[config.mk]
export PLATFORM = asap7
export DESIGN_NAME = sys_reset_seq
export DESIGN_NICKNAME = d
export VERILOG_FILES = /design/src/rtl/sys_reset_seq.sv
export SDC_FILE = /design/constraint.sdc
export NUM_CORES = 1
export LEC_CHECK = 0
export BUFFER_PORTS_ARGS = -buffer_cell BUFx2_ASAP7_75t_R
export CAP_MARGIN = 20
export CORE_UTILIZATION = 40
export CORNER = WC
export DETAILED_ROUTE_END_ITERATION = 8
export HOLD_SLACK_MARGIN = 12.0
export REMOVE_ABC_BUFFERS = 1
export SLEW_MARGIN = 20
export SYNTH_ARGS = -nofsm -noshare
export SYNTH_HDL_FRONTEND = slang
export SYNTH_SLANG_ARGS = --single-unit
[constraint.sdc]
# times in ps, capacitances in fF
create_clock -name clk -period 413 [get_ports clk]
set_clock_uncertainty 5 [all_clocks]
set_input_delay 41.3 -clock clk [delete_from_list [all_inputs] [get_ports clk]]
set_output_delay 41.3 -clock clk [all_outputs]
set_load 1 [all_outputs]
[src/rtl/sys_reset_seq.sv]
// sys_reset_seq: system reset sequencer for the RV32I core.
// Synchronizes the JTAG reset request and DDR3 calibration-done level into clk,
// then holds core_reset until DDR is ready and all reset causes have been quiet
// for HOLD_CYCLES cycles. Counts resets issued while running (saturating).
module sys_reset_seq #(
   parameter int SYNC_STAGES = 2,
   parameter int HOLD_CYCLES = 16,
   parameter int CNT_WIDTH   = 8
) (
   input  logic                 clk,
   input  logic                 rst_n,
   input  logic                 jsys_reset,
   input  logic                 init_ddr3_done,
   input  logic                 soft_reset_req,
   output logic                 core_reset,
   output logic                 ddr_ready,
   output logic [1:0]           seq_state,
   output logic [CNT_WIDTH-1:0] reset_count
);

   typedef enum logic [1:0] {
      ST_WAIT_DDR = 2'd0,
      ST_HOLD     = 2'd1,
      ST_RUN      = 2'd2,
      ST_UNUSED   = 2'd3
   } state_t;

   localparam logic [7:0] HOLD_LOAD = 8'(HOLD_CYCLES - 1);

   logic [SYNC_STAGES-1:0] jrst_sync_q, jrst_sync_d;
   logic [SYNC_STAGES-1:0] ddr_sync_q, ddr_sync_d;
   logic                   jrst_s, ddr_s, cause;
   state_t                 state_q, state_d;
   logic [7:0]             hold_cnt_q, hold_cnt_d;
   logic                   core_reset_q, core_reset_d;
   logic [CNT_WIDTH-1:0]   reset_count_q, reset_count_d;
   logic                   run_exit;

   // Synchronizer chains shift the raw asynchronous levels in at stage 0.
   always_comb begin
      jrst_sync_d = {jrst_sync_q[SYNC_STAGES-2:0], jsys_reset};
      ddr_sync_d  = {ddr_sync_q[SYNC_STAGES-2:0], init_ddr3_done};
   end

   // Synchronizer flops; the only place the asynchronous inputs are sampled.
   always_ff @(posedge clk) begin
      if (!rst_n) begin
         jrst_sync_q <= '0;
         ddr_sync_q  <= '0;
      end else begin
         jrst_sync_q <= jrst_sync_d;
         ddr_sync_q  <= ddr_sync_d;
      end
   end

   assign jrst_s = jrst_sync_q[SYNC_STAGES-1];
   assign ddr_s  = ddr_sync_q[SYNC_STAGES-1];
   assign cause  = jrst_s | soft_reset_req;

   // State register together with the hold countdown it owns.
   always_ff @(posedge clk) begin
      if (!rst_n) begin
         state_q    <= ST_WAIT_DDR;
         hold_cnt_q <= '0;
      end else begin
         state_q    <= state_d;
         hold_cnt_q <= hold_cnt_d;
      end
   end

   // Next-state logic: DDR loss dominates, then reset causes, then the countdown.
   always_comb begin
      state_d    = state_q;
      hold_cnt_d = hold_cnt_q;
      case (state_q)
         ST_WAIT_DDR: begin
            if (ddr_s) begin
               state_d    = ST_HOLD;
               hold_cnt_d = HOLD_LOAD;
            end
         end
         ST_HOLD: begin
            if (!ddr_s) begin
               state_d = ST_WAIT_DDR;
            end else if (cause) begin
               hold_cnt_d = HOLD_LOAD;
            end else if (hold_cnt_q == 8'd0) begin
               state_d = ST_RUN;
            end else begin
               hold_cnt_d = hold_cnt_q - 8'd1;
            end
         end
         ST_RUN: begin
            if (!ddr_s) begin
               state_d = ST_WAIT_DDR;
            end else if (cause) begin
               state_d    = ST_HOLD;
               hold_cnt_d = HOLD_LOAD;
            end
         end
         default: state_d = ST_WAIT_DDR;
      endcase
   end

   // Output logic: core_reset follows the registered state; RUN exits are counted once.
   always_comb begin
      core_reset_d  = (state_q != ST_RUN);
      run_exit      = (state_q == ST_RUN) && (state_d != ST_RUN);
      reset_count_d = reset_count_q;
      if (run_exit && !(&reset_count_q)) begin
         reset_count_d = reset_count_q + 1'b1;
      end
   end

   // Output flops so core_reset and reset_count have no combinational path out.
   always_ff @(posedge clk) begin
      if (!rst_n) begin
         core_reset_q  <= 1'b1;
         reset_count_q <= '0;
      end else begin
         core_reset_q  <= core_reset_d;
         reset_count_q <= reset_count_d;
      end
   end

   assign core_reset  = core_reset_q;
   assign ddr_ready   = ddr_s;
   assign seq_state   = state_q;
   assign reset_count = reset_count_q;

endmodule

[asap7_excerpts/config.mk]
# Excerpt of asap7/config.mk
# The design's config.mk overrides what is set with ?=.
export DONT_USE_CELLS          = *x1p*_ASAP7* *xp*_ASAP7*
export DONT_USE_CELLS          += SDF* ICG*
export MIN_ROUTING_LAYER       ?= M2
export MIN_CLK_ROUTING_LAYER   ?= M4
export MAX_ROUTING_LAYER       ?= M7
[asap7_excerpts/tech.lef]
# Excerpt of asap7/lef/asap7_tech_1x_201209.lef
LAYER M1
  TYPE ROUTING ;
  DIRECTION VERTICAL ;
  PITCH 0.036 ;
  WIDTH 0.018 ;
END M1
LAYER M2
  TYPE ROUTING ;
  DIRECTION HORIZONTAL ;
  WIDTH 0.018 ;
  PITCH 0.045 0.036 ;
END M2
LAYER M3
  TYPE ROUTING ;
  DIRECTION VERTICAL ;
  PITCH 0.036 ;
  WIDTH 0.018 ;
END M3
LAYER M4
  TYPE ROUTING ;
  DIRECTION HORIZONTAL ;
  PITCH 0.048 ;
  WIDTH 0.024 ;
END M4
LAYER M5
  TYPE ROUTING ;
  DIRECTION VERTICAL ;
  PITCH 0.048 ;
  WIDTH 0.024 ;
END M5
LAYER M6
  TYPE ROUTING ;
  DIRECTION HORIZONTAL ;
  PITCH 0.064 ;
  WIDTH 0.032 ;
END M6
LAYER M7
  TYPE ROUTING ;
  DIRECTION VERTICAL ;
  PITCH 0.064 ;
  WIDTH 0.032 ;
  TYPE ROUTING ;
  DIRECTION VERTICAL ;
END M7
# Excerpt of asap7/lef/asap7sc7p5t_28_R_1x_220121a.lef
SITE asap7sc7p5t
  CLASS CORE ;
  SIZE 0.054 BY 0.270 ;
END asap7sc7p5t
[asap7_excerpts/setRC.tcl]
# Excerpt of asap7/setRC.tcl
# kohm/um and fF/um, for estimates until the routed wires are extracted.
set_layer_rc -layer M2 -resistance 4.62311E-02 -capacitance 1.84542E-01
set_layer_rc -layer M3 -resistance 3.63251E-02 -capacitance 1.53955E-01
set_layer_rc -layer M4 -resistance 2.03083E-02 -capacitance 1.89434E-01
set_layer_rc -layer M5 -resistance 1.93005E-02 -capacitance 1.71593E-01
set_layer_rc -layer M6 -resistance 1.18619E-02 -capacitance 1.76146E-01
set_layer_rc -layer M7 -resistance 1.25311E-02 -capacitance 1.47030E-01
set_wire_rc -signal -resistance 3.23151E-02 -capacitance 1.73323E-01
set_wire_rc -clock -resistance 5.13971E-02 -capacitance 1.44549E-01
[asap7_excerpts/cells.lib]
/* Excerpt of the cell library that the flow read, with its values unchanged. Cells: for some kinds
   of gate, the type with the most total area after synthesis (run 1). Some cells of the worst setup
   path after layout (run 1) are included. Some of that path's arcs have their delay table, with
   only the index points near the path's slews and loads. All files have the units and conditions of
   the first. Everything else is left out. */
/* asap7/lib/NLDM/asap7sc7p5t_AO_RVT_SS_nldm_211120.lib.gz */
library (asap7sc7p5t_AO_RVT_SS_nldm_211120) {
  delay_model : table_lookup;
  capacitive_load_unit (1,ff);
  leakage_power_unit : "1pW";
  time_unit : "1ps";
  voltage_unit : "1V";
  nom_temperature : 100;
  nom_voltage : 0.63;
  operating_conditions (PVT_0P63V_100C) {
    process : 1;
    temperature : 100;
    voltage : 0.63;
  }
  cell (AO21x1_ASAP7_75t_R) {
    area : 0.08748;
    leakage_power () {
      value : 1595.57;
    }
    pin (Y) {
      direction : output;
      function : "(A1 * A2) + (B)";
      max_capacitance : 46.08;
    }
    pin (A1) {
      direction : input;
      capacitance : 0.514506;
    }
    pin (A2) {
      direction : input;
      capacitance : 0.528252;
    }
    pin (B) {
      direction : input;
      capacitance : 0.529141;
    }
  }
}
/* asap7/lib/NLDM/asap7sc7p5t_OA_RVT_SS_nldm_211120.lib.gz */
library (asap7sc7p5t_OA_RVT_SS_nldm_211120) {
  lu_table_template (delay_template_7x7_x1) {
    variable_1 : input_net_transition;
    variable_2 : total_output_net_capacitance;
  }
  cell (OA211x2_ASAP7_75t_R) {
    area : 0.11664;
    pin (Y) {
      direction : output;
      function : "(A1 * B * C) + (A2 * B * C)";
      max_capacitance : 92.16;
      timing () {
        related_pin : "A1";
        timing_sense : positive_unate;
        timing_type : combinational;
        cell_fall (delay_template_7x7_x1) {
          index_1 ("10, 20, 40");
          index_2 ("1.44, 2.88, 5.76");
          values ( \
            "49.9649, 56.0692, 65.7736", \
            "52.2261, 58.3237, 67.9616", \
            "56.8861, 62.9885, 72.6912" \
          );
        }
      }
    }
    pin (A1) {
      direction : input;
      capacitance : 0.452518;
    }
    pin (A2) {
      direction : input;
      capacitance : 0.481403;
    }
    pin (B) {
      direction : input;
      capacitance : 0.364942;
    }
    pin (C) {
      direction : input;
      capacitance : 0.375156;
    }
  }
}
/* asap7/lib/NLDM/asap7sc7p5t_SEQ_RVT_SS_nldm_220123.lib */
library (asap7sc7p5t_SEQ_RVT_SS_nldm_220123) {
  lu_table_template (delay_template_7x7) {
    variable_1 : input_net_transition;
    variable_2 : total_output_net_capacitance;
  }
  cell (DFFHQNx1_ASAP7_75t_R) {
    area : 0.2916;
    leakage_power () {
      value : 3148.24;
    }
    pin (QN) {
      direction : output;
      function : "IQN";
      max_capacitance : 46.08;
      timing () {
        related_pin : "CLK";
        timing_sense : non_unate;
        timing_type : rising_edge;
        cell_fall (delay_template_7x7) {
          index_1 ("40, 80, 160");
          index_2 ("1.44, 2.88");
          values ( \
            "89.5065, 102.591", \
            "100.137, 113.216", \
            "115.02, 128.135" \
          );
        }
      }
    }
    pin (CLK) {
      direction : input;
      capacitance : 0.446638;
    }
    pin (D) {
      direction : input;
      capacitance : 0.524726;
    }
    ff (IQN,IQNN) {
      clocked_on : "CLK";
      next_state : "!D";
    }
  }
}
/* asap7/lib/NLDM/asap7sc7p5t_SIMPLE_RVT_SS_nldm_211120.lib.gz */
library (asap7sc7p5t_SIMPLE_RVT_SS_nldm_211120) {
  lu_table_template (delay_template_7x7_x1) {
    variable_1 : input_net_transition;
    variable_2 : total_output_net_capacitance;
  }
  cell (AND3x1_ASAP7_75t_R) {
    area : 0.08748;
    leakage_power () {
      value : 1507.8;
    }
    pin (Y) {
      direction : output;
      function : "(A * B * C)";
      max_capacitance : 46.08;
      timing () {
        related_pin : "B";
        timing_sense : positive_unate;
        timing_type : combinational;
        cell_rise (delay_template_7x7_x1) {
          index_1 ("40, 80, 160");
          index_2 ("0.72, 1.44");
          values ( \
            "42.0792, 47.922", \
            "49.7232, 55.8127", \
            "61.1258, 67.4347" \
          );
        }
      }
    }
    pin (A) {
      direction : input;
      capacitance : 0.548668;
    }
    pin (B) {
      direction : input;
      capacitance : 0.511133;
    }
    pin (C) {
      direction : input;
      capacitance : 0.510343;
    }
  }
  cell (NAND3x1_ASAP7_75t_R) {
    area : 0.16038;
    pin (Y) {
      direction : output;
      function : "(!A) + (!B) + (!C)";
      max_capacitance : 46.08;
      timing () {
        related_pin : "C";
        timing_sense : negative_unate;
        timing_type : combinational;
        cell_rise (delay_template_7x7_x1) {
          index_1 ("20, 40");
          index_2 ("0.72, 1.44, 2.88");
          values ( \
            "25.7117, 30.7018, 40.155", \
            "33.1053, 38.0944, 47.6489" \
          );
        }
      }
    }
    pin (A) {
      direction : input;
      capacitance : 1.2053;
    }
    pin (B) {
      direction : input;
      capacitance : 1.17111;
    }
    pin (C) {
      direction : input;
      capacitance : 1.11928;
    }
  }
  cell (OR4x1_ASAP7_75t_R) {
    area : 0.10206;
    pin (Y) {
      direction : output;
      function : "(A) + (B) + (C) + (D)";
      max_capacitance : 46.08;
      timing () {
        related_pin : "B";
        timing_sense : positive_unate;
        timing_type : combinational;
        cell_fall (delay_template_7x7_x1) {
          index_1 ("40, 80");
          index_2 ("1.44, 2.88");
          values ( \
            "66.5584, 76.6712", \
            "74.5163, 84.7357" \
          );
        }
      }
    }
    pin (A) {
      direction : input;
      capacitance : 0.553988;
    }
    pin (B) {
      direction : input;
      capacitance : 0.50988;
    }
    pin (C) {
      direction : input;
      capacitance : 0.505853;
    }
    pin (D) {
      direction : input;
      capacitance : 0.524946;
    }
  }
}
* After elaboration in Yosys (flattened, before gate mapping)
Index checks and enable logic that the tools add are counted.
Operators by class: add/sub/neg operators 2, equality and inequality tests 9, muxes and demuxes 14, bitwise gates (word level) 1, reductions and logical operators 8
Operators with widths (number):
- 8-bit 2-to-1 mux | 6
- 8-bit one-hot mux with 3 select lines | 1
- 2-bit 2-to-1 mux | 6
- 2-bit != test (second input constant) | 6
- 8-bit by 1-bit adder with 8-bit output (second input constant) | 1
- 8-bit logical NOT | 1
- 8-bit AND reduction | 1
- 8-bit by 1-bit subtractor with 8-bit output (second input constant) | 1
- 2-bit one-hot mux with 3 select lines | 1
- 6-bit AND reduction | 1
- 3-bit != test (second input constant) | 1
- 3-bit nonzero test | 1
- 2-bit by 1-bit equality test with 1-bit output (second input constant) | 1
- 2-bit equality test (second input constant) | 1
- 1-bit logical AND | 2
- 2-bit logical NOT | 1
- 1-bit logical NOT | 1
- 1-bit OR | 1
Storage, ports and cells: bits in registers 23, output and inout bits 12

* Logic depth before layout (Yosys ltp)
Gate-level depths: netlist (run 1).
depth after elaboration 8, depth in mapped cells 6, depth with buffers taken out 5

* Least setup slack after synthesis (run 1)
Ideal clock, no wire load.
kind register to register, from reg hold_cnt_q[1], to reg hold_cnt_q[4], library setup time 8.2 ps, data arrival time 405.3 ps, slack -5.5 ps, stages on the path, launching flop included 7, buffers on the path 1, path through DFFHQNx1 -> AND5x2 -> AND3x1 -> AO211x2 -> NOR2x2 -> AO32x1 -> BUFx3
On the way: word-level cells in the longest chain between the ends 5
Ends and longest elaborated chain:
- start, declared | line 34 | logic [7:0] hold_cnt_q, hold_cnt_d;
- start signal, assigned | line 67 | hold_cnt_q <= hold_cnt_d;
- 8-bit by 1-bit subtractor with 8-bit output | line 90 | hold_cnt_d = hold_cnt_q - 8'd1;
- 8-bit 2-to-1 mux | line 87 | end else if (hold_cnt_q == 8'd0) begin
- 8-bit 2-to-1 mux | line 85 | end else if (cause) begin
- 8-bit 2-to-1 mux | line 83 | if (!ddr_s) begin
- 8-bit one-hot mux with 3 select lines | line 75 | case (state_q)
Several ways; a longest one is shown, not always the timed one. The select of a mux whose other input is x is not followed. A chain may end at the register's enable or synchronous reset.

* Worst setup path after layout (run 1)
from reg reset_count_q[1], in the netlist reset_count[1], to reg reset_count_q[6], in the netlist reset_count[6]
On the way: word-level cells in the longest chain between the ends 3
Ends and longest elaborated chain:
- start, declared | line 36 | logic [CNT_WIDTH-1:0] reset_count_q, reset_count_d;
- start signal, assigned | line 122 | reset_count_q <= reset_count_d;
- branches (longest 3 deep; another with 8-bit by 1-bit adder with 8-bit output)
Parallel ways; which one is timed is not known.

* Cells and area after synthesis (run 1), for the excerpt's cell types
Cells by type:
- DFFHQNx1 | number 23, area 6.707 sq um
- AO21x1 | number 15, area 1.312 sq um
- AND3x1 | number 13, area 1.137 sq um
- NAND3x1 | number 2, area 0.321 sq um
- OR4x1 | number 3, area 0.306 sq um
- OA211x2 | number 1, area 0.117 sq um
- types not in the excerpt (19) | number 73, area 6.532 sq um
- total | number 130, area 16.432 sq um

* Slew, load and delay along the final worst setup path (run 1)
Loads are pin plus wire capacitance. Wire resistance can move a delay away from a plain table lookup.
Launch: kind register to register, clock arrival at the launching flip-flop 71.5 ps
Arcs:
- DFFHQNx1 | timing arc CLK to QN, transitions rise to fall, input wire delay 0.0 ps, input transition 60.9 ps, fanout 3, load capacitance 2.64 fF, arc delay 105.8 ps, output arrival 177.3 ps
- OR4x1 | timing arc B to Y, transitions fall to fall, input wire delay 0.3 ps, input transition 53.2 ps, fanout 2, load capacitance 1.52 fF, arc delay 69.6 ps, output arrival 247.2 ps
- OA211x2 | timing arc A1 to Y, transitions fall to fall, input wire delay 0.2 ps, input transition 31.3 ps, fanout 7, load capacitance 4.20 fF, arc delay 65.2 ps, output arrival 312.7 ps
- AND4x1 | timing arc D to Y, transitions fall to fall, input wire delay 0.2 ps, input transition 39.3 ps, fanout 3, load capacitance 2.78 fF, arc delay 46.3 ps, output arrival 359.3 ps
- NAND3x1 | timing arc C to Y, transitions fall to rise, input wire delay 0.2 ps, input transition 34.1 ps, fanout 2, load capacitance 1.54 fF, arc delay 36.5 ps, output arrival 396.0 ps
- AND3x1 | timing arc B to Y, transitions rise to rise, input wire delay 0.1 ps, input transition 42.7 ps, fanout 1, load capacitance 0.63 fF, arc delay 41.8 ps, output arrival 437.9 ps
At the end point: data arrival time 437.9 ps, required time 458.2 ps, slack 20.3 ps

==> results of run 1 <==
state kept, by name, summed over array words and instances (netlist names):
register     count
hold_cnt_q       8
jrst_sync_q      2
reset_count      8
ddr_sync_q       2
core_reset       1
seq_state        2
layer usage:
| layer | GRT usage | vias to the layer above |
|---|---|---|
| M1 | - | 502 |
| M2 | 0.108 | 596 |
| M3 | 0.0996 | 40 |
| M4 | 0.0198 | 9 |
| M5 | 0.0195 | 0 |
| M6 | 0 | 0 |
| M7 | 0 | - |
power by group through the flow:
stage	Sequential (uW)	Combinational, uW	Clock, uW
finish	53.3	11.1	22.9
global route	53.5	11.7	25.3
CTS	53.4	11.2	23.6
detailed placement	55.6	10.5	0
global placement	55.5	10.5	0
floorplan	55.9	7.45	0
kinds of logic (layout without fill, tap and decap cells):
kind of cell | Yosys count | after routing | share of synthesized area
AO/OA/AOI/OAI | 26 | 26 | 0.187
buffers and inverters | 28 | 59 | 0.0887
flip-flops | 23 | 23 | 0.408
AND/OR/NAND/NOR | 53 | 53 | 0.316
worst max path at each step:
stage,endpoint,slack [ps],cells after the start
6_report,reset_count[6]$_SDFFE_PN0P_,20,5
3_5_place_dp,reset_count[6]$_SDFFE_PN0P_,16,5
5_1_grt,hold_cnt_q[7]$_SDFFE_PN0P_,11,5
3_3_place_gp,reset_count[6]$_SDFFE_PN0P_,23,5
2_1_floorplan,reset_count[6]$_SDFFE_PN0P_,17,5
4_1_cts,reset_count[6]$_SDFFE_PN0P_,6,5
worst min-delay path: stages:
cell,delay (ps)
BUFx2,23
BUFx2,26
BUFx2,26
AND2x2,27
final cells by class:
type                    count  area share
flip-flops and latches     23       0.334
well taps                  46      0.0668
inverters                  23      0.0516
multi-input cells          79       0.412
clock buffers               4      0.0145
repair buffers             32       0.121
cell usage after synthesis (2+ instances only):
cell type | count | area share
AND2x2 | 7 | 0.037
AND3x1 | 13 | 0.069
AND4x1 | 3 | 0.019
AO21x1 | 15 | 0.080
AO32x1 | 3 | 0.021
AOI21x1 | 2 | 0.014
AOI221x1 | 3 | 0.037
BUFx3 | 4 | 0.021
DFFHQNx1 | 23 | 0.41
INVx1 | 21 | 0.056
INVx2 | 2 | 0.0071
NAND2x1 | 9 | 0.048
NAND3x1 | 2 | 0.020
NOR2x1 | 9 | 0.048
OR3x1 | 2 | 0.011
OR4x1 | 3 | 0.019
through the flow:
stage / hold slack (ps) / setup WS [ps]
after floorplan: 39.2 / 17.4
after global placement: 66.8 / 23.3
after detailed placement: 67.3 / 16.4
after CTS: 33.6 / 5.99
after global routing: 29.5 / 11.3
final: 34.6 / 20.3
repair_timing:
action                     4_1_cts  5_1_grt
hold endpoints to repair         7        0
setup endpoints to repair        0        1
setup buffers                    0        4
hold buffers                     5        0
==> results.yml, run 1 <==
power:
  p_leak_uw: 0.245
  p_total_uw: 87.4
  clkPwrFrac: 0.262
  p_per_area_nw_per_um2: 4350
  peakVddDrop_mv: 1.33
  combPwrFrac: 0.128
  switching_share: 0.246
  pwr-share-seq: 0.610
  p_switching_uw: 21.5
  p_int_uw: 65.6
floorplanning:
  io_pins: 17
  dieArea_um2: 70.7
  start_util: 0.415
  die_h_um: 8.41
  rows: 23
  chipWidth_um: 8.41
  core_um2: 39.6
setup_path:
  crit_chain: "OR4x1, OA211x2, AND4x1, NAND3x1, AND3x1"
  worstPathRequired_ps: 458
  r2r-end: "reset_count[6]$_SDFFE_PN0P_"
  start_kind: "flop"
  worst_setup_path_end_kind: "flop"
  critPathBufInv: 0
  crit_family: "simple AND/OR/NAND/NOR gates"
  path_class: "flop to flop"
  regToRegStartpoint: "reset_count[1]$_SDFFE_PN0P_"
  r2r_cells: 5
  path_max_fanout: 7
  startpoint: "reset_count[1]$_SDFFE_PN0P_"
  slowest_stage: "DFFHQNx1"
  crit_arrival_ps: 438
  crit_path_max_incr_delay_ps: 106
  r2r_slack_ps: 20
route:
  drc: 0
  topRoutingLayerUsed: "M5"
  post_drt_wl_per_cell_um: 1.29
  ant_nets: 0
  via_per_inst: 5.54
  dr_wl_m3_um: 128
  totalWireLength_um: 267
  routedLengthm2_um: 109
  wl_m4_um: 19
  drtIter0Drc: 13
  via_count: 1147
  drtPass1Iterations: 3
final_layout:
  multi_input_area_um2: 8.27
  layout.cells.non_filler: 207
  regArea_um2: 6.71
  utilization: 0.507
  area_delta_synth_final_pct: 22.2
  fillers: 199
  final_common_cell: "BUFx2"
  drive_gt1_frac: 0.317
  fin_area_um2: 20.1
  num-nets-final: 167
  final_cell_mix: "BUFx2 (33), DFFHQNx1 (23), INVx1 (21)"
  antennaDiodeCount: 0
synth:
  syn_avg_cell_area_um2: 0.126
  ys_ff_latch: 23
  yosys_warnings: 1
  yosysSeqAreaShare: 0.408
  synthArstFlopShare: 0
  ys.flop_type: "DFFHQNx1"
  synth.distinct_cells: 25
  synth_cells: 130
  syn_area_um2: 16.4
hold_path:
  hp-start: "jsys_reset"
  hold_depth: 4
  hp-class: "input port to flop"
  hold_path_end: "jrst_sync_q[0]$_SDFF_PN0_"
placement:
  dp_cells: 194
  gp_congestion: 0.520
  place_area_um2: 19.0
  dp_hpwl_um: 208
  portBuffers: 16
cts:
  clkLatencyLatePin_ps: 72
  cts_max_path_buffers: 2
  numCtsBuffers: 3
  htree_levels: 1
  cts_tree: "built"
  cts-resized-gates: 0
  path_clk_slew_ps: 61
  numClockSinks: 23
  cts_root_buffer: "BUFx2"
grt:
  grt.total_usage: 0.0506
  overflow: 0
  grt_pass1_vias: 1092
  grt_max_degree: 18
  grt_pass1_wl_um: 450
sta:
  rsz0062_at_grt: "false"
  final_max_slew_viol_count: 0
  final.setup.tns_ps: 0
  fin_crit_ps: 393
  worstMarginPinSlew_ps: 124
  setup_violations: 0
  maxSlewHeadroom: 0.614
  hold_viol: 0
  timing.final.crit_share: 0.951
  fmaxAchievable_ghz: 2.55
job:
  cap_violations: 0
outcome:
  status: "finished, final reports clean"
No activity file was read; power rests on OpenSTA's default activity.
==> run 2: changes to the inputs <==
clock period = 470 ps   (was 413 ps; I/O delays follow)
==> run 2 against run 1 <==
  * Die area is the same
  * Sequential share of layout area grew 1.6 points
  * Final cell count fell by 5.3%
  * Routed wire length is 1.1% higher
  * Worst setup slack improved by 31 ps
  * Critical path type unchanged
==> results.yml, run 2 (synthesis gave the netlist of run 1 again) <==
outcome:
  status: "finished, final reports clean"
hold_path:
  hp-class: "input port to flop"
route:
  ant_nets: 0
  dr_wl_m3_um: 129
  post_drt_wl_per_cell_um: 1.38
  totalWireLength_um: 270
  drtPass1Iterations: 2
  via_count: 1137
  routedLengthm2_um: 111
  via_per_inst: 5.80
  drtIter0Drc: 19
  drc: 0
  wl_m4_um: 19
setup_path:
  path_max_fanout: 10
  cp-endpoint: "hold_cnt_q[6]$_SDFFE_PN0P_"
  r2r-end: "hold_cnt_q[6]$_SDFFE_PN0P_"
  regToRegStartpoint: "hold_cnt_q[0]$_SDFFE_PN0P_"
  cp.depth: 5
  r2r_slack_ps: 52
  crit_family: "simple AND/OR/NAND/NOR gates"
  crit_chain: "AND5x2, AND3x1, AO211x2, NOR2x2, AO32x1"
  r2r_cells: 5
  worst_setup_path_end_kind: "flop"
  startpoint: "hold_cnt_q[0]$_SDFFE_PN0P_"
  crit_arrival_ps: 488
  start_kind: "flop"
  slowest_stage: "DFFHQNx1"
  path_class: "flop to flop"
  crit_path_max_incr_delay_ps: 113
  critPathBufInv: 0
  worstPathRequired_ps: 540
placement:
  dp_cells: 188
  portBuffers: 16
  dp_slack_ps: 59.4
  gp_congestion: 0.493
  dp_hpwl_um: 199
power:
  clkPwrFrac: 0.266
  pwr-share-seq: 0.617
  peakVddDrop_mv: 1.39
  p_leak_uw: 0.226
  p_int_uw: 57.2
  combPwrFrac: 0.116
  p_per_area_nw_per_um2: 3990
  switching_share: 0.249
  p_switching_uw: 19.0
cts:
  cts_hold_buffers: 2
  path_clk_slew_ps: 62
  htree_levels: 1
  numClockSinks: 23
  cts_setup_buffers: 0
  cts_tree: "built"
  numCtsBuffers: 3
  cts_root_buffer: "BUFx2"
  clkLatencyLatePin_ps: 72
  cts_max_path_buffers: 2
  cts-resized-gates: 0
sta:
  fin_crit_ps: 418
  final_max_slew_viol_count: 0
  timing.final.crit_share: 0.890
  worstMarginPinSlew_ps: 158
  rsz0062_at_grt: "false"
  setup_violations: 0
  fmaxAchievable_ghz: 2.39
  hold_viol: 0
  maxSlewHeadroom: 0.505
  final.setup.tns_ps: 0
  setup_ws_ps: 51.7
grt:
  overflow: 0
  grt_pass1_wl_um: 448
  grt.total_usage: 0.0499
  grt_pass1_vias: 1091
  grt_max_degree: 18
final_layout:
  final_cell_mix: "BUFx2 (25), DFFHQNx1 (23), INVx1 (21)"
  fillers: 225
  final_common_cell: "BUFx2"
  regArea_um2: 6.71
  antennaDiodeCount: 0
  layout.cells.non_filler: 196
  drive_gt1_frac: 0.267
  num-nets-final: 156
  multi_input_area_um2: 8.27
  area_delta_synth_final_pct: 16.7
floorplanning:
  chipWidth_um: 8.41
  io_pins: 17
  start_util: 0.415
  dieArea_um2: 70.7
  core_um2: 39.6
  die_h_um: 8.41
  rows: 23
job:
  cap_violations: 0
## run 2: power by group through the flow
stage               combinational [uW]  clock, uW  sequential, uW
floorplan                         6.56          0            49.1
global placement                  8.37          0            49.1
detailed placement                8.46          0            49.1
CTS                               8.69       20.7            47.2
global route                      9.29       21.7            47.3
finish                            8.88       20.4            47.2
## run 2: final cells by class
| cell class | count | share of cell area |
|---|---|---|
| inverters | 23 | 0.0540 |
| repair buffers | 21 | 0.0798 |
| well taps | 46 | 0.0700 |
| flip-flops and latches | 23 | 0.350 |
| clock buffers | 4 | 0.0152 |
| multi-input cells | 79 | 0.431 |
## run 2: layer usage
metal  GRT usage  up-vias  part of all wire
M3        0.0973       39              0.48
M1             -      480                 -
M6             0        0                 0
M2         0.107      607              0.41
M4        0.0186       11             0.070
M7             0        -                 0
M5        0.0221        0             0.037
## run 2: worst min-delay path by stage
| stage | startpoint | to | slack [ps] | cells after the start |
|---|---|---|---|---|
| 2_1_floorplan | rst_n | reset_count[0]$_SDFFE_PN0P_ | 45 | 1 |
| 3_3_place_gp | jrst_sync_q[0]$_SDFF_PN0_ | jrst_sync_q[1]$_SDFF_PN0_ | 67 | 1 |
| 3_5_place_dp | ddr_sync_q[0]$_SDFF_PN0_ | ddr_sync_q[1]$_SDFF_PN0_ | 68 | 1 |
| 4_1_cts | init_ddr3_done | ddr_sync_q[0]$_SDFF_PN0_ | 14 | 3 |
| 5_1_grt | rst_n | reset_count[2]$_SDFFE_PN0P_ | 18 | 2 |
| 6_report | rst_n | reset_count[2]$_SDFFE_PN0P_ | 18 | 2 |
## run 2: worst reg2reg max path, delay by kind of cell, from the launching register on
| family | cells | stage delay [ps] |
|---|---|---|
| DFF | 1 | 113 |
| and+or+nand+nor | 3 | 176 |
| AOI/OAI and AO/OA | 2 | 128 |
## run 2: through the flow
stage	util	cell area (um^2)	hold WS, ps	power [uW]
2_1_floorplan	-	16.0	44.9	55.7
3_3_place_gp	0.470	18.6	67.0	57.5
3_5_place_dp	0.470	18.6	67.9	57.6
4_1_cts	0.481	19.0	13.8	76.6
5_1_grt	0.485	19.2	17.6	78.3
6_report	0.485	19.2	18.0	76.4
==> run 3: changes to the inputs <==
CORE_ASPECT_RATIO = 1.25   (was default)
==> run 3 against run 2 <==
  * Critical path depth stayed put
  * Register-to-register slack hardly changed
  * Count of clock-buffer cells in the layout stayed put
  * Flip-flop and latch count stayed put
  * Combinational power is 2% lower
  * First-iteration DRC count is 130% higher
  * Via count is 3.1% lower
  * Sequential power hardly changed
  * Final area is 0.53% higher
  * Highest routed layer unchanged
==> results.yml, run 3 (synthesis gave the netlist of run 1 again) <==
placement:
  gp_congestion: 0.484
  portBuffers: 16
  place_area_um2: 18.8
  dp_slack_ps: 56.3
  dp_hpwl_um: 212
outcome:
  status: "finished, final reports clean"
cts:
  cts-resized-gates: 0
  numClockSinks: 23
  numCtsBuffers: 3
  cts_root_buffer: "BUFx2"
  path_clk_slew_ps: 60
  htree_levels: 1
  cts_tree: "built"
  cts_max_path_buffers: 2
  clkLatencyLatePin_ps: 71
setup_path:
  worstPathRequired_ps: 516
  path_max_fanout: 15
  start_kind: "flop"
  crit_path_max_incr_delay_ps: 115
  crit_chain: "INVx2, OR5x1, OA31x2, NAND3x1, AND3x1"
  path_class: "flop to flop"
  crit_family: "simple AND/OR/NAND/NOR gates"
  critPathBufInv: 1
  worst_setup_path_end_kind: "flop"
  crit_arrival_ps: 465
  slowest_stage: "DFFHQNx1"
floorplanning:
  dieArea_um2: 70.9
  die_h_um: 9.17
  start_util: 0.413
  io_pins: 17
  chipWidth_um: 7.73
  rows: 26
  core_um2: 39.8
final_layout:
  drive_gt1_frac: 0.262
  final_cell_mix: "BUFx2 (24), DFFHQNx1 (23), INVx1 (21)"
  fin_area_um2: 19.3
  antennaDiodeCount: 0
  area_delta_synth_final_pct: 17.3
  num-nets-final: 155
  final_common_cell: "BUFx2"
sta:
  rsz0062_at_grt: "false"
  fin_crit_ps: 419
  hold_viol: 0
  setup_violations: 0
  final.setup.tns_ps: 0
  worstMarginPinSlew_ps: 152
  holdWs_ps: 15.6
  final_max_slew_viol_count: 0
  maxSlewHeadroom: 0.525
  setup_ws_ps: 51.0
  fmaxAchievable_ghz: 2.39
  timing.final.crit_share: 0.891
grt:
  grt_pass1_vias: 1080
  grt_max_degree: 18
  grt.total_usage: 0.0490
  overflow: 0
  grt_pass1_wl_um: 454
route:
  via_count: 1102
  ant_nets: 0
  drtIter0Drc: 44
  via_per_inst: 5.48
  drtPass1Iterations: 2
  post_drt_wl_per_cell_um: 1.36
  totalWireLength_um: 274
  drc: 0
hold_path:
  hp-class: "input port to flop"
power:
  combPwrFrac: 0.115
  p_int_uw: 57.1
  p_switching_uw: 18.9
  peakVddDrop_mv: 1.70
  p_per_area_nw_per_um2: 3950
  p_leak_uw: 0.225
  pwr-share-seq: 0.619
  clkPwrFrac: 0.266
  switching_share: 0.248
job:
  cap_violations: 0
-- run 3: power by group through the flow --
stage	Clock (uW)	Combinational (uW)	Sequential (uW)
after CTS	20.9	8.67	47.2
after global placement	0	8.34	49.1
after floorplan	0	6.56	49.1
final	20.3	8.74	47.2
after detailed placement	0	8.44	49.1
after global routing	21.8	9.20	47.3
-- run 3: layer usage --
metal | global-route usage | wire length (um) | up-vias
M7 | 0 | 0 | -
M6 | 0 | 0 | 0
M5 | 0.0200 | 8 | 0
M4 | 0.0154 | 15 | 7
M3 | 0.0972 | 141 | 37
M2 | 0.105 | 108 | 580
M1 | - | - | 478
-- run 3: per-stage QoR --
step	utilization	cells	total power, uW
after floorplan	-	125	55.7
after global placement	0.471	194	57.5
after detailed placement	0.471	194	57.6
after CTS	0.482	200	76.7
after global routing	0.484	201	78.3
final	0.484	201	76.2
-- run 3: worst min-delay path, delay by kind of cell --
family,cells,cell delay (ps)
buffers and inverters,2,48
and+or+nand+nor,1,27
-- run 3: cell type report --
class	instances	area [um^2]
clock buffer	4	0.292
fill	227	20.5
inverter	23	1.04
multi-input combinational	79	8.27
sequential	23	6.71
tap	52	1.52
timing repair buffer	20	1.46
-- run 3: repair_timing --
action,in CTS,in global routing
hold buffers,2,1
setup buffers,0,0
hold endpoints to repair,2,1
-- run 3: worst paths after layout --
| kind | startpoint | endpoint | slack (ps) | cells after the start |
|---|---|---|---|---|
| setup reg to reg | seq_state[0]$_SDFF_PN0_ | reset_count[6]$_SDFFE_PN0P_ | 51 | 5 |
| hold reg to reg | ddr_sync_q[0]$_SDFF_PN0_ | ddr_sync_q[1]$_SDFF_PN0_ | 67 | 1 |
| hold / removal | init_ddr3_done | ddr_sync_q[0]$_SDFF_PN0_ | 16 | 3 |
| setup / recovery | seq_state[0]$_SDFF_PN0_ | reset_count[6]$_SDFFE_PN0P_ | 51 | 5 |
